[config.mk]
export PLATFORM = ihp-sg13g2
export DESIGN_NAME = coprocessor0_interrupt_unit
export DESIGN_NICKNAME = d
export VERILOG_FILES = /design/src/rtl/coprocessor0_interrupt_unit_pkg.sv /design/src/rtl/coprocessor0_interrupt_unit_timer.sv /design/src/rtl/coprocessor0_interrupt_unit.sv
export SDC_FILE = /design/constraint.sdc
export NUM_CORES = 1
export LEC_CHECK = 0
export BUFFER_PORTS_ARGS = -buffer_cell sg13g2_buf_4
export CAP_MARGIN = 20
export CORE_MARGIN = 18
export CORE_UTILIZATION = 40
export CTS_CLUSTER_DIAMETER = 80
export DETAILED_ROUTE_END_ITERATION = 6
export SKIP_LAST_GASP = 1
export SLEW_MARGIN = 20
export SYNTH_ARGS = -nofsm -noshare
export SYNTH_HDL_FRONTEND = slang
export SYNTH_HIERARCHICAL = 1
export SYNTH_SLANG_ARGS = --single-unit
[constraint.sdc]
create_clock -name clock -period 2.77 [get_ports clock]
set_input_delay 0.4155 -clock clock [delete_from_list [all_inputs] [get_ports clock]]
set_output_delay 0.4155 -clock clock [all_outputs]
set_load 0.005 [all_outputs]
[src/rtl/coprocessor0_interrupt_unit_pkg.sv]
// coprocessor0_interrupt_unit_pkg: shared CP0 types, register numbers and word-packing helpers.
package coprocessor0_interrupt_unit_pkg;

    localparam logic [4:0] REG_BADVADDR = 5'd8;
    localparam logic [4:0] REG_COUNT    = 5'd9;
    localparam logic [4:0] REG_COMPARE  = 5'd11;
    localparam logic [4:0] REG_STATUS   = 5'd12;
    localparam logic [4:0] REG_CAUSE    = 5'd13;
    localparam logic [4:0] REG_EPC      = 5'd14;

    typedef enum logic [4:0] {
        EXC_INT  = 5'd0,
        EXC_ADEL = 5'd4,
        EXC_ADES = 5'd5,
        EXC_SYS  = 5'd8,
        EXC_BP   = 5'd9,
        EXC_RI   = 5'd10,
        EXC_OV   = 5'd12
    } exc_code_t;

    typedef struct packed {
        logic [7:0] im;
        logic       exl;
        logic       ie;
    } status_data_t;

    typedef struct packed {
        logic       bd;
        logic       ti;
        logic [7:0] ip;
        exc_code_t  exc_code;
    } cause_data_t;

    typedef struct packed {
        logic        valid;
        logic        eret;
        exc_code_t   code;
        logic [31:0] address;
        logic        delay_slot;
        logic        bad_valid;
        logic [31:0] bad_address;
    } wb_to_cp0_data_t;

    // BEV (bit 22) is hardwired to 1; everything not stored reads 0.
    function automatic logic [31:0] status_word(status_data_t s);
        return {9'd0, 1'b1, 6'd0, s.im, 6'd0, s.exl, s.ie};
    endfunction

    function automatic logic [31:0] cause_word(cause_data_t c);
        return {c.bd, c.ti, 14'd0, c.ip, 1'b0, c.exc_code, 2'd0};
    endfunction

endpackage

[src/rtl/coprocessor0_interrupt_unit_timer.sv]
// coprocessor0_interrupt_unit_timer: prescaled Count, Compare and the sticky timer interrupt.
module coprocessor0_interrupt_unit_timer #(
    parameter int COUNT_DIVIDE = 2
) (
    input  logic        clock,
    input  logic        reset_n,
    input  logic        count_write,
    input  logic        compare_write,
    input  logic [31:0] write_data,
    output logic [31:0] count,
    output logic [31:0] compare,
    output logic        timer_interrupt
);

    localparam int PW = COUNT_DIVIDE > 1 ? $clog2(COUNT_DIVIDE) : 1;
    localparam logic [PW-1:0] LAST = PW'(COUNT_DIVIDE - 1);

    logic [PW-1:0] prescale;
    logic          tick;
    logic [31:0]   count_next;

    assign tick       = prescale == LAST;
    assign count_next = count_write ? write_data : count + 32'(tick);

    // TI fires only when Count actually changes onto Compare; a Compare write always clears it.
    always_ff @(posedge clock or negedge reset_n) begin
        if (!reset_n) begin
            prescale        <= '0;
            count           <= '0;
            compare         <= '0;
            timer_interrupt <= 1'b0;
        end else begin
            prescale        <= (count_write || tick) ? '0 : prescale + 1'b1;
            count           <= count_next;
            compare         <= compare_write ? write_data : compare;
            timer_interrupt <= !compare_write &&
                               (timer_interrupt || ((count_write || tick) && count_next == compare));
        end
    end

endmodule

[src/rtl/coprocessor0_interrupt_unit.sv]
// coprocessor0_interrupt_unit: CP0 Status/Cause/EPC/BadVAddr, timer and interrupt request.
module coprocessor0_interrupt_unit
    import coprocessor0_interrupt_unit_pkg::*;
#(
    parameter int HW_INT_COUNT = 6,
    parameter int SYNC_STAGES  = 2,
    parameter int COUNT_DIVIDE = 2
) (
    input  logic                    clock,
    input  logic                    reset_n,
    input  logic                    write_enabled,
    input  logic [4:0]              address_register,
    input  logic [2:0]              address_select,
    input  logic [31:0]             write_data,
    input  logic                    exception_valid,
    input  logic                    eret_flush,
    input  logic [4:0]              exception_code,
    input  logic [31:0]             exception_address,
    input  logic                    in_delay_slot,
    input  logic                    bad_address_valid,
    input  logic [31:0]             bad_address,
    input  logic [HW_INT_COUNT-1:0] hardware_interrupt,
    output logic [31:0]             read_data,
    output logic [31:0]             epc,
    output logic                    interrupt_pending,
    output logic                    timer_interrupt
);

    wb_to_cp0_data_t         wb;
    status_data_t            status;
    cause_data_t             cause_view;
    logic                    cause_bd;
    exc_code_t               cause_exc;
    logic [1:0]              ip_sw;
    logic [31:0]             bad_vaddr;
    logic [31:0]             count;
    logic [31:0]             compare;
    logic [HW_INT_COUNT-1:0] sync_q [SYNC_STAGES+1];
    logic [5:0]              hw_ip;
    logic [7:0]              ip;
    logic                    mtc0;
    logic                    wr_count;
    logic                    wr_compare;
    logic                    wr_status;
    logic                    wr_cause;
    logic                    wr_epc;

    assign wb = '{
        valid:       exception_valid,
        eret:        eret_flush,
        code:        exc_code_t'(exception_code),
        address:     exception_address,
        delay_slot:  in_delay_slot,
        bad_valid:   bad_address_valid,
        bad_address: bad_address
    };

    // A committing exception squashes any MTC0 in the same cycle.
    assign mtc0       = write_enabled && !wb.valid && address_select == 3'd0;
    assign wr_count   = mtc0 && address_register == REG_COUNT;
    assign wr_compare = mtc0 && address_register == REG_COMPARE;
    assign wr_status  = mtc0 && address_register == REG_STATUS;
    assign wr_cause   = mtc0 && address_register == REG_CAUSE;
    assign wr_epc     = mtc0 && address_register == REG_EPC;

    coprocessor0_interrupt_unit_timer #(
        .COUNT_DIVIDE(COUNT_DIVIDE)
    ) u_timer (
        .clock          (clock),
        .reset_n        (reset_n),
        .count_write    (wr_count),
        .compare_write  (wr_compare),
        .write_data     (write_data),
        .count          (count),
        .compare        (compare),
        .timer_interrupt(timer_interrupt)
    );

    // Stage 0 samples the pins; the last stage feeds IP, giving SYNC_STAGES+1 edges of latency.
    always_ff @(posedge clock or negedge reset_n) begin
        if (!reset_n) begin
            for (int i = 0; i <= SYNC_STAGES; i++) sync_q[i] <= '0;
        end else begin
            sync_q[0] <= hardware_interrupt;
            for (int i = 1; i <= SYNC_STAGES; i++) sync_q[i] <= sync_q[i-1];
        end
    end

    assign hw_ip             = 6'(sync_q[SYNC_STAGES]);
    assign ip                = {hw_ip[5] | timer_interrupt, hw_ip[4:0], ip_sw};
    assign interrupt_pending = status.ie && !status.exl && |(status.im & ip);
    assign cause_view        = '{bd: cause_bd, ti: timer_interrupt, ip: ip, exc_code: cause_exc};

    always_ff @(posedge clock or negedge reset_n) begin
        if (!reset_n) begin
            status    <= '0;
            cause_bd  <= 1'b0;
            cause_exc <= EXC_INT;
            ip_sw     <= '0;
            epc       <= '0;
            bad_vaddr <= '0;
        end else if (wb.valid) begin
            status.exl <= 1'b1;
            cause_exc  <= wb.code;
            if (!status.exl) begin
                cause_bd <= wb.delay_slot;
                epc      <= wb.delay_slot ? wb.address - 32'd4 : wb.address;
            end
            if (wb.bad_valid) bad_vaddr <= wb.bad_address;
        end else begin
            if (wr_status) begin
                status.im <= write_data[15:8];
                status.ie <= write_data[0];
            end
            if (wb.eret) status.exl <= 1'b0;
            else if (wr_status) status.exl <= write_data[1];
            if (wr_cause) ip_sw <= write_data[9:8];
            if (wr_epc) epc <= write_data;
        end
    end

    always_comb begin
        read_data = '0;
        if (address_select == 3'd0) begin
            case (address_register)
                REG_BADVADDR: read_data = bad_vaddr;
                REG_COUNT:    read_data = count;
                REG_COMPARE:  read_data = compare;
                REG_STATUS:   read_data = status_word(status);
                REG_CAUSE:    read_data = cause_word(cause_view);
                REG_EPC:      read_data = epc;
                default:      read_data = '0;
            endcase
        end
    end

endmodule

==> results of run 1 <==
-- synthesized netlist by cell type (all sizes together) (31+ instances only) --
cell | count | area, µm²
o21ai | 82 | 744
nor4 | 32 | 468
a21oi | 64 | 586
nor2 | 49 | 363
nand4 | 34 | 370
xnor2 | 55 | 798
dfrbpq | 166 | 8130
mux2 | 96 | 1740
a22oi | 80 | 868
xor2 | 31 | 450
nand2 | 71 | 515
buf | 92 | 1050
-- worst max path at each step --
| stage | start | end | slack, ns | cells past startpoint |
|---|---|---|---|---|
| floorplan | address_register[4] | u_timer/timer_interrupt | 0.45 | 13 |
| global placement | address_select[2] | u_timer/timer_interrupt | 0.36 | 12 |
| detailed placement | address_select[2] | u_timer/timer_interrupt | 0.28 | 12 |
| CTS | address_register[1] | read_data[2] | 0.46 | 9 |
| global route | address_register[4] | read_data[11] | 0.29 | 11 |
| finish | address_register[1] | read_data[30] | 0.40 | 9 |
-- flip-flops by register name, indices dropped and copies added (netlist names) --
| register | cells |
|---|---|
| bad_vaddr | 32 |
| epc | 32 |
| u_timer/compare | 32 |
| u_timer/count | 32 |
| sync_q | 12 |
| status | 10 |
| hw_ip | 6 |
| cause_exc | 5 |
| ip_sw | 2 |
| cause_bd | 1 |
| u_timer/prescale | 1 |
| u_timer/timer_interrupt | 1 |
-- logic make-up after synthesis --
logic type | after synthesis | synth area share [%]
buffers and inverters | 121 | 6.59
AOI/OAI and AO/OA | 252 | 13.9
and+or+nand+nor | 362 | 19.1
muxes | 96 | 9.46
DFF | 166 | 44.2
xor gates and xnor gates | 86 | 6.78
-- worst max-delay path, stage by stage --
cell	delay, ns
buf_4	0.08
nand3b_1	0.33
nor2_1	0.32
buf_2	0.21
buf_1	0.12
and2_1	0.10
a221oi_1	0.04
a21oi_1	0.17
buf_4	0.15
-- layout make-up --
type	instances	area share (%)
multi-input combinational	796	40.3
sequential	166	36.2
timing repair buffer	304	16.0
clock buffer	49	6.69
inverter	29	0.710
clock inverter	6	0.145
-- metal layers --
layer / wire [µm] / GRT usage [%] / part of all wire [%] / vias to the layer above
Metal1: - / - / - / 4574
Metal2: 25100 / 25.5 / 49 / 4464
Metal3: 24200 / 18.3 / 47 / 366
Metal4: 2410 / 0.291 / 4.7 / 6
Metal5: 68 / 0 / 0.13 / -
-- through the flow --
stage	cells	total power, µW
floorplan	1083	4430
global placement	1295	4820
detailed placement	1295	4820
CTS	1350	7350
global route	1350	7590
finish	1350	7350
-- layout by cell type, fill, tap and decap left out, types with 3 or more instances in the layout --
cell	count
and2_1	19
buf_2	3
or3_1	8
and3_1	16
a21o_1	8
a21oi_1	63
nor2_1	47
nor3_1	21
inv_1	34
dfrbpq_1	166
a221oi_1	18
nor4_1	21
nand3_1	28
buf_4	188
mux2_1	96
buf_16	16
nor2b_1	23
xnor2_1	55
nor4_2	11
or2_1	12
nand2_1	71
nand2b_1	27
buf_1	112
a22oi_1	80
o21ai_1	82
nand3b_1	7
nor3_2	3
nand4_1	34
xor2_1	31
or4_1	6
buf_8	34
and4_1	6
-- power by group --
group | internal [µW] | total [µW] | switching (µW)
registers | 3570 | 3840 | 272
clock network | 1720 | 2540 | 823
logic | 482 | 967 | 485
total | 5770 | 7350 | 1580
==> metrics.txt, run 1 <==
setup ws final roughly 0.40 ns; Hold Crit Class input pin to flip-flop; peak supply drop roughly 4.7 mV; pins over their fanout limit 1; CTS Sinks around 170; CTS clk-pin slew, worst paths about 0.030 ns; Crit Path Max Fanout 6; row count 56; hold_buf cts 0; Avg Synthesized Cell Area 17.0 µm²; net count after synthesis ~1200; Vias roughly 9400; routed len/inst ~38 µm; final hold violation count 0; clock root buffer buf_8; Worst EP arrival roughly 2 ns; drt pass-1 iters 4; hold slack about 0.13 ns; Placed Area between 20000 and 25000 µm²; Final TNS setup 0 ns; H-tree Lvls 5; worst skew pair latency between 0.3 and 0.4 ns; outcome finished with violations; antenna cell count 0; antenna-violating nets left 0; Util after Layout around half; setup bufs post-CTS 0; Mapped Area ~18000 µm²; Die Y 251 µm; RSZ-0062 raised after global routing false; flop-to-flop setup slack ~0.47 ns; Seq cells post-synth around 170; die width 251 µm; Tot GR Track Use 10.8%; FILL cells around 2600; post-route design area ~22000 µm²; Synth Flop Type dfrbpq_1; final setup fails 0; Power per Cell Area roughly 330 nW/µm²; PortBufs approximately 190; CP required between 2 and 2.5 ns; total core area about 45000 µm²; share of layout cells above drive strength 1 between 10% and 20%; multi-input gate area in the final layout about 9100 µm²; Hold Path Origin hardware_interrupt[5]; Tapcells 0; first-pass GRT wire length 75.1 mm; Routability Congestion about 0.57; Hold Path Depth 1; origin of the critical flop-to-flop path u_timer/count[5]; Rel. slew slack approximately three quarters; CP Capture Type primary output; pin count of the biggest net entering global routing 17; Min-Delay Endpoint sync_q[17]; worst slew pin tran 0.580 ns; r2r worst-path depth 8; max-cap viol count 0; area grow syn2layout 22.1%; Static Leak 1.58 µW; Setup Skew 0.00900 ns; Synth cell types 35; Post-Place Worst Slack ~0.28 ns; Vias/cell about 7; Ports around 190; CTS tree done; Max Clock Freq 422 MHz; cts repair resizes 0; crit start category input pin; Post-Syn Instances approximately 1100; Slew Limit Fails 0; failing checks fanout limit; Setup CP Type input pin to primary output; DRT Wirelength 51.8 mm; post-route clock period utilization 85.5%; final worst path period need about 2.4 ns; antenna violations before repair 0; CTS buffer count 49; Starting Density around two fifths; register area between 8000 and 9000 µm²; vias in the first global route 9483; grt ovf 0; placed wire-length estimate roughly 42 mm; drc violations 0; maximum clock path buffer count 3; Starting DRT DRC Count 751; capturing point of the worst reg2reg path u_timer/timer_interrupt; DIE AREA around 63000 µm²; final net count roughly 1500; share of synthesized area occupied by flip-flops and latches between 40% and 50%; synth warn 4
(Power assumes the default switching activity.)
==> run 2: changes to the inputs <==
--- a/config.mk
+++ b/config.mk
@@ -7,10 +7,13 @@
 export LEC_CHECK = 0
 export BUFFER_PORTS_ARGS = -buffer_cell sg13g2_buf_4
 export CAP_MARGIN = 20
+export CELL_PAD_IN_SITES_DETAIL_PLACEMENT = 2
+export CELL_PAD_IN_SITES_GLOBAL_PLACEMENT = 2
 export CORE_MARGIN = 18
-export CORE_UTILIZATION = 40
+export CORE_UTILIZATION = 38
 export CTS_CLUSTER_DIAMETER = 80
 export DETAILED_ROUTE_END_ITERATION = 6
+export PLACE_DENSITY_LB_ADDON = 0.1
 export SKIP_LAST_GASP = 1
 export SLEW_MARGIN = 20
 export SYNTH_ARGS = -nofsm -noshare
==> metrics.txt, run 2 (same netlist as run 1, synthesis figures left out) <==
outcome finished with violations (unchanged); failing checks fanout limit (unchanged); Power per Cell Area 332 nW/µm² (was 327 nW/µm²); sequential share of power 51.5% (was 52.2%); Rel. slew slack 80.5% (was 76.9%); capturing point of the worst reg2reg path u_timer/timer_interrupt (unchanged); Util after Layout 47.5% (was 49.6%); origin of the critical flop-to-flop path u_timer/count[5] (unchanged); H-tree Lvls 5 (unchanged); Tot GR Track Use 12.0% (was 10.8%); most frequent cells in the layout buf_4 (187), dfrbpq_1 (166), buf_1 (115) (was buf_4 (188), dfrbpq_1 (166), buf_1 (112)); CP required 2.35 ns (about the same); Die Y 256 µm (was 251 µm); Slew Limit Fails 0 (unchanged); Worst EP arrival 1.92 ns (was 1.95 ns); drt pass-1 iters 4 (unchanged); Final TNS setup 0 ns (unchanged); maximum clock path buffer count 3 (unchanged); CP Capture Type primary output (unchanged); final hold violation count 0 (unchanged); final net count 1470 (was 1468); hold_buf cts 0 (unchanged); post-route clock period utilization 84.3% (was 85.5%); Max Clock Freq 428 MHz (was 422 MHz); routed len/inst 44.2 µm (was 38.3 µm); clock share of power 34.6% (about the same); Tapcells 0 (unchanged); Min-Delay Endpoint sync_q[13] (was sync_q[17]); first-pass GRT wire length 86.4 mm (was 75.1 mm); crit start category input pin (unchanged); Hold Crit Class input pin to flip-flop (unchanged); antenna violations before repair 0 (unchanged); Setup CP Type input pin to primary output (unchanged); Ports 188 (unchanged); antenna cell count 0 (unchanged); source of the critical timing path address_register[1] (unchanged); multi-input gate area in the final layout 9070 µm² (unchanged); placed wire-length estimate 49.0 mm (was 42.4 mm); Pint 5780 µW (was 5770 µW); DRT Wirelength 59.8 mm (was 51.8 mm); antenna-violating nets left 0 (unchanged); FILL cells 2966 (was 2589); Gate power share 13.9% (was 13.2%); r2r worst-path depth 8 (unchanged); non-filler cells, final 1352 (was 1350); worst slew pin tran 0.488 ns (was 0.580 ns); commonest non-fill, non-tap cell in the layout buf_4 (unchanged); peak supply drop 9.87 mV (was 4.68 mV); setup bufs post-CTS 0 (unchanged); row count 57 (was 56); vias in the first global route 10300 (was 9483); flop-to-flop setup slack 0.51 ns (was 0.47 ns); max-cap viol count 0 (unchanged); share of layout cells above drive strength 1 19.1% (was 19.2%); dpl cells 1297 (was 1295); cts repair resizes 0 (unchanged); PortBufs 187 (unchanged); register area 8130 µm² (unchanged); Vias/cell 6.93 (was 6.97); Switching Power 1680 µW (was 1580 µW); worst skew pair latency 0.38 ns (about the same); Crit Path Max Fanout 8 (was 6); Static Leak 1.68 µW (was 1.58 µW); pin count of the biggest net entering global routing 17 (unchanged); Vias 9367 (was 9410); final worst path period need 2.33 ns (was 2.37 ns); CTS buffer count 49 (unchanged); die width 256 µm (was 251 µm); Routability Congestion 0.578 (was 0.573); Hold Path Depth 1 (unchanged); Starting DRT DRC Count 575 (was 751); area grow syn2layout 22.1% (about the same); DIE AREA 65600 µm² (was 62800 µm²); total core area 47400 µm² (was 45300 µm²); drc violations 0 (unchanged); Hold Path Origin hardware_interrupt[1] (was hardware_interrupt[5]); Setup Skew 0.00677 ns (was 0.00900 ns); Starting Density 38.9% (was 40.6%); CTS Sinks 166 (unchanged); clock root buffer buf_8 (unchanged); CTS clk-pin slew, worst paths 0.03 ns (about the same); CTS tree done (unchanged); final setup fails 0 (unchanged); RSZ-0062 raised after global routing false (unchanged); grt ovf 0 (unchanged); switching share of total power 22.5% (was 21.5%); pins over their fanout limit 1 (unchanged)
==> run 2: power groups by stage <==
stage	clock, µW	sequential, µW	combinational [µW]
floorplan	0	3710	719
global placement	0	3860	1000
detailed placement	0	3870	1020
CTS	2580	3850	1030
global route	2680	3880	1130
finish	2580	3840	1030
==> run 2: final cells by class <==
| class | count | share of cell area [%] |
|---|---|---|
| clock inverter | 6 | 0.145 |
| timing repair buffer | 306 | 15.9 |
| inverter | 29 | 0.710 |
| clock buffer | 49 | 6.69 |
| sequential | 166 | 36.2 |
| multi-input combinational | 796 | 40.3 |
==> run 2: routing by layer <==
layer / part of all wire [%] / vias up / track usage (%) / wire length, µm
Metal5: 0.040 / - / 0 / 24
Metal4: 1.8 / 4 / 0.0726 / 1100
Metal3: 48 / 160 / 20.6 / 28600
Metal2: 50 / 4627 / 27.9 / 30100
Metal1: - / 4576 / - / -
==> run 2: how the worst max path moves through the flow <==
stage               slack, ns  cells after the start                       to
floorplan                0.45                     13  u_timer/timer_interrupt
global placement         0.46                     12  u_timer/timer_interrupt
detailed placement       0.38                     12  u_timer/timer_interrupt
CTS                      0.45                      8            read_data[26]
global route             0.27                      8            read_data[26]
finish                   0.44                      8            read_data[28]
==> run 2: stage by stage <==
stage	setup WS (ns)	instance area, µm²	total power (µW)	hold WS (ns)
after detailed placement	0.376	20900	4890	0.185
after global placement	0.464	20900	4870	0.184
after CTS	0.447	22500	7450	0.0835
after floorplan	0.445	18400	4430	0.184
after global routing	0.269	22500	7680	0.0715
final	0.435	22500	7460	0.119
==> run 2: worst max-delay path, cell delays in order <==
cell,delay [ns]
buf_4,0.09
nand3b_1,0.24
nor2_1,0.38
buf_1,0.22
buf_1,0.21
a22oi_1,0.12
a21oi_1,0.12
buf_4,0.13
==> run 3: changes to the inputs <==
--- a/config.mk
+++ b/config.mk
@@ -10,7 +10,7 @@
 export CELL_PAD_IN_SITES_DETAIL_PLACEMENT = 2
 export CELL_PAD_IN_SITES_GLOBAL_PLACEMENT = 2
 export CORE_MARGIN = 18
-export CORE_UTILIZATION = 38
+export CORE_UTILIZATION = 35
 export CTS_CLUSTER_DIAMETER = 80
 export DETAILED_ROUTE_END_ITERATION = 6
 export PLACE_DENSITY_LB_ADDON = 0.1
==> constraint.sdc (replaced) <==
create_clock -name clock -period 2.07 [get_ports clock]
set_input_delay 0.3105 -clock clock [delete_from_list [all_inputs] [get_ports clock]]
set_output_delay 0.3105 -clock clock [all_outputs]
set_load 0.005 [all_outputs]
==> metrics.txt, run 3 (same netlist as run 1, synthesis figures left out) <==
maximum clock path buffer count 3 (unchanged); Setup CP Type flip-flop to flip-flop (was input pin to primary output); outcome finished with violations (unchanged); CP Capture Type flip-flop (was primary output); Final Power 10100 µW (was 7460 µW); Vias/cell 6.67 (was 6.93); vias in the first global route 10400 (was 10300); die width 265 µm (was 256 µm); routed len/inst 43.4 µm (was 44.2 µm); Crit Path Max Fanout 5 (was 8); grt ovf 0 (unchanged); commonest non-fill, non-tap cell in the layout buf_4 (unchanged); Static Leak 1.93 µW (was 1.68 µW); Power per Cell Area 435 nW/µm² (was 332 nW/µm²); max-cap viol count 0 (unchanged); Die Y 265 µm (was 256 µm); Final TNS setup 0 ns (unchanged); final hold violation count 0 (unchanged); Hold Path Origin bad_address[31] (was hardware_interrupt[1]); source of the critical timing path u_timer/count[10] (was address_register[1]); post-route clock period utilization about 94%; Hold Crit Class input pin to flip-flop (unchanged); CTS tree done (unchanged); Rel. slew slack 83.6% (was 80.5%); CTS buffer count 49 (unchanged); Ports 188 (unchanged); worst skew pair latency 0.37 ns (was 0.38 ns); Starting DRT DRC Count 524 (was 575); pins over their fanout limit 1 (unchanged); most frequent cells in the layout buf_4 (187), dfrbpq_1 (166), buf_1 (148) (was buf_4 (187), dfrbpq_1 (166), buf_1 (115)); peak supply drop 8.22 mV (was 9.87 mV); Worst EP arrival 2.19 ns (was 1.92 ns); antenna cell count 0 (unchanged); Vias 9442 (was 9367); RSZ-0062 raised after global routing false (unchanged); worst slew pin tran 0.410 ns (was 0.488 ns); placed wire-length estimate 51.0 mm (was 49.0 mm); drc violations 0 (unchanged); H-tree Lvls 5 (unchanged); antenna-violating nets left 0 (unchanged); final worst path period need 1.95 ns; row count 60 (was 57); pin count of the biggest net entering global routing 17 (unchanged); failing checks fanout limit (unchanged); Setup Skew 0.00526 ns (was 0.00677 ns); CTS clk-pin slew, worst paths 0.03 ns (about the same); post-route design area 23100 µm² (was 22500 µm²); CP required 2.31 ns (was 2.35 ns); share of layout cells above drive strength 1 20.0% (was 19.1%); DRT Wirelength 61.4 mm (was 59.8 mm); first-pass GRT wire length 88.0 mm (was 86.4 mm); final setup fails 0 (unchanged); final net count 1533 (was 1470); crit start category flip-flop (was input pin); antenna violations before repair 0 (unchanged); area grow syn2layout 25.6% (was 22.1%); CTS Sinks 166 (unchanged); PortBufs 187 (unchanged); DIE AREA 70400 µm² (was 65600 µm²); Routability Congestion 0.546 (was 0.578); Tot GR Track Use 11.5% (was 12.0%); Max Clock Freq ~510 MHz; clock root buffer buf_8 (unchanged); Starting Density 35.5% (was 38.9%); FILL cells 3332 (was 2966); Slew Limit Fails 0 (unchanged); Tapcells 0 (unchanged); drt pass-1 iters 4 (unchanged); total core area 51900 µm² (was 47400 µm²); origin of the critical flop-to-flop path u_timer/count[10] (was u_timer/count[5]); Placed Area 21500 µm² (was 20900 µm²)
-- run 3: repair_timing --
item                                    CTS  global route
gates resized for setup                   0             3
endpoints found under the setup margin    0             4
hold buffers                              5             1
endpoints found under the hold margin     5             1
setup buffers                             0             1
-- run 3: worst max-delay path, cell delays in order, from the launching register on --
cell and delay, ns:
dfrbpq_1 0.23, nand4_1 0.15, buf_1 0.14, or4_1 0.30, nor4_1 0.30, mux2_1 0.19, o21ai_1 0.10, nor4_2 0.19
a21oi_1 0.11, o21ai_1 0.10
-- run 3: path summary, 6_finish.rpt --
kind	endpoint	slack, ns	depth (start not counted)
max in group asynchronous	u_timer/count[25]	1.28	3
worst max register to register	u_timer/timer_interrupt	0.12	9
worst min-delay path	bad_vaddr[31]	0.13	2
worst min register to register	hw_ip[5]	0.19	0
worst max-delay path	u_timer/timer_interrupt	0.12	9
min in group asynchronous	epc[3]	0.32	2
-- run 3: power breakdown --
part | internal [µW] | switching, µW
clock | 2300 | 1140
combinational | 701 | 879
sequential | 4780 | 270
-- run 3: layout make-up --
| class | count | area [µm²] | share of cell area, % |
|---|---|---|---|
| Inverter | 29 | 160 | 0.690 |
| Clock buffer | 49 | 1500 | 6.50 |
| Multi-Input combinational cell | 796 | 9080 | 39.2 |
| Clock inverter | 6 | 32.7 | 0.141 |
| Sequential cell | 166 | 8130 | 35.2 |
| Timing Repair Buffer | 369 | 4230 | 18.3 |
-- run 3: metal layers --
metal   global-route usage, %  part of all wire (%)  up-vias  routed length (µm)
Metal2                   26.8                    51     4612               31500
Metal1                      -                     -     4698                   -
Metal5                      0                 0.039        -                  24
Metal4                 0.0858                   1.5        2                 908
Metal3                   19.6                    47      130               28900
-- run 3: per-stage QoR --
step	hold slack, ns	util [%]	worst slack, ns	cells
final	0.132	44.5	0.124	1415
after global routing	0.0837	44.5	0.00258	1415
after CTS	0.00712	44.5	0.0716	1413
after detailed placement	0.185	41.4	0.00830	1353
after global placement	0.185	41.4	0.0776	1353
after floorplan	0.184	-	0.0108	1083
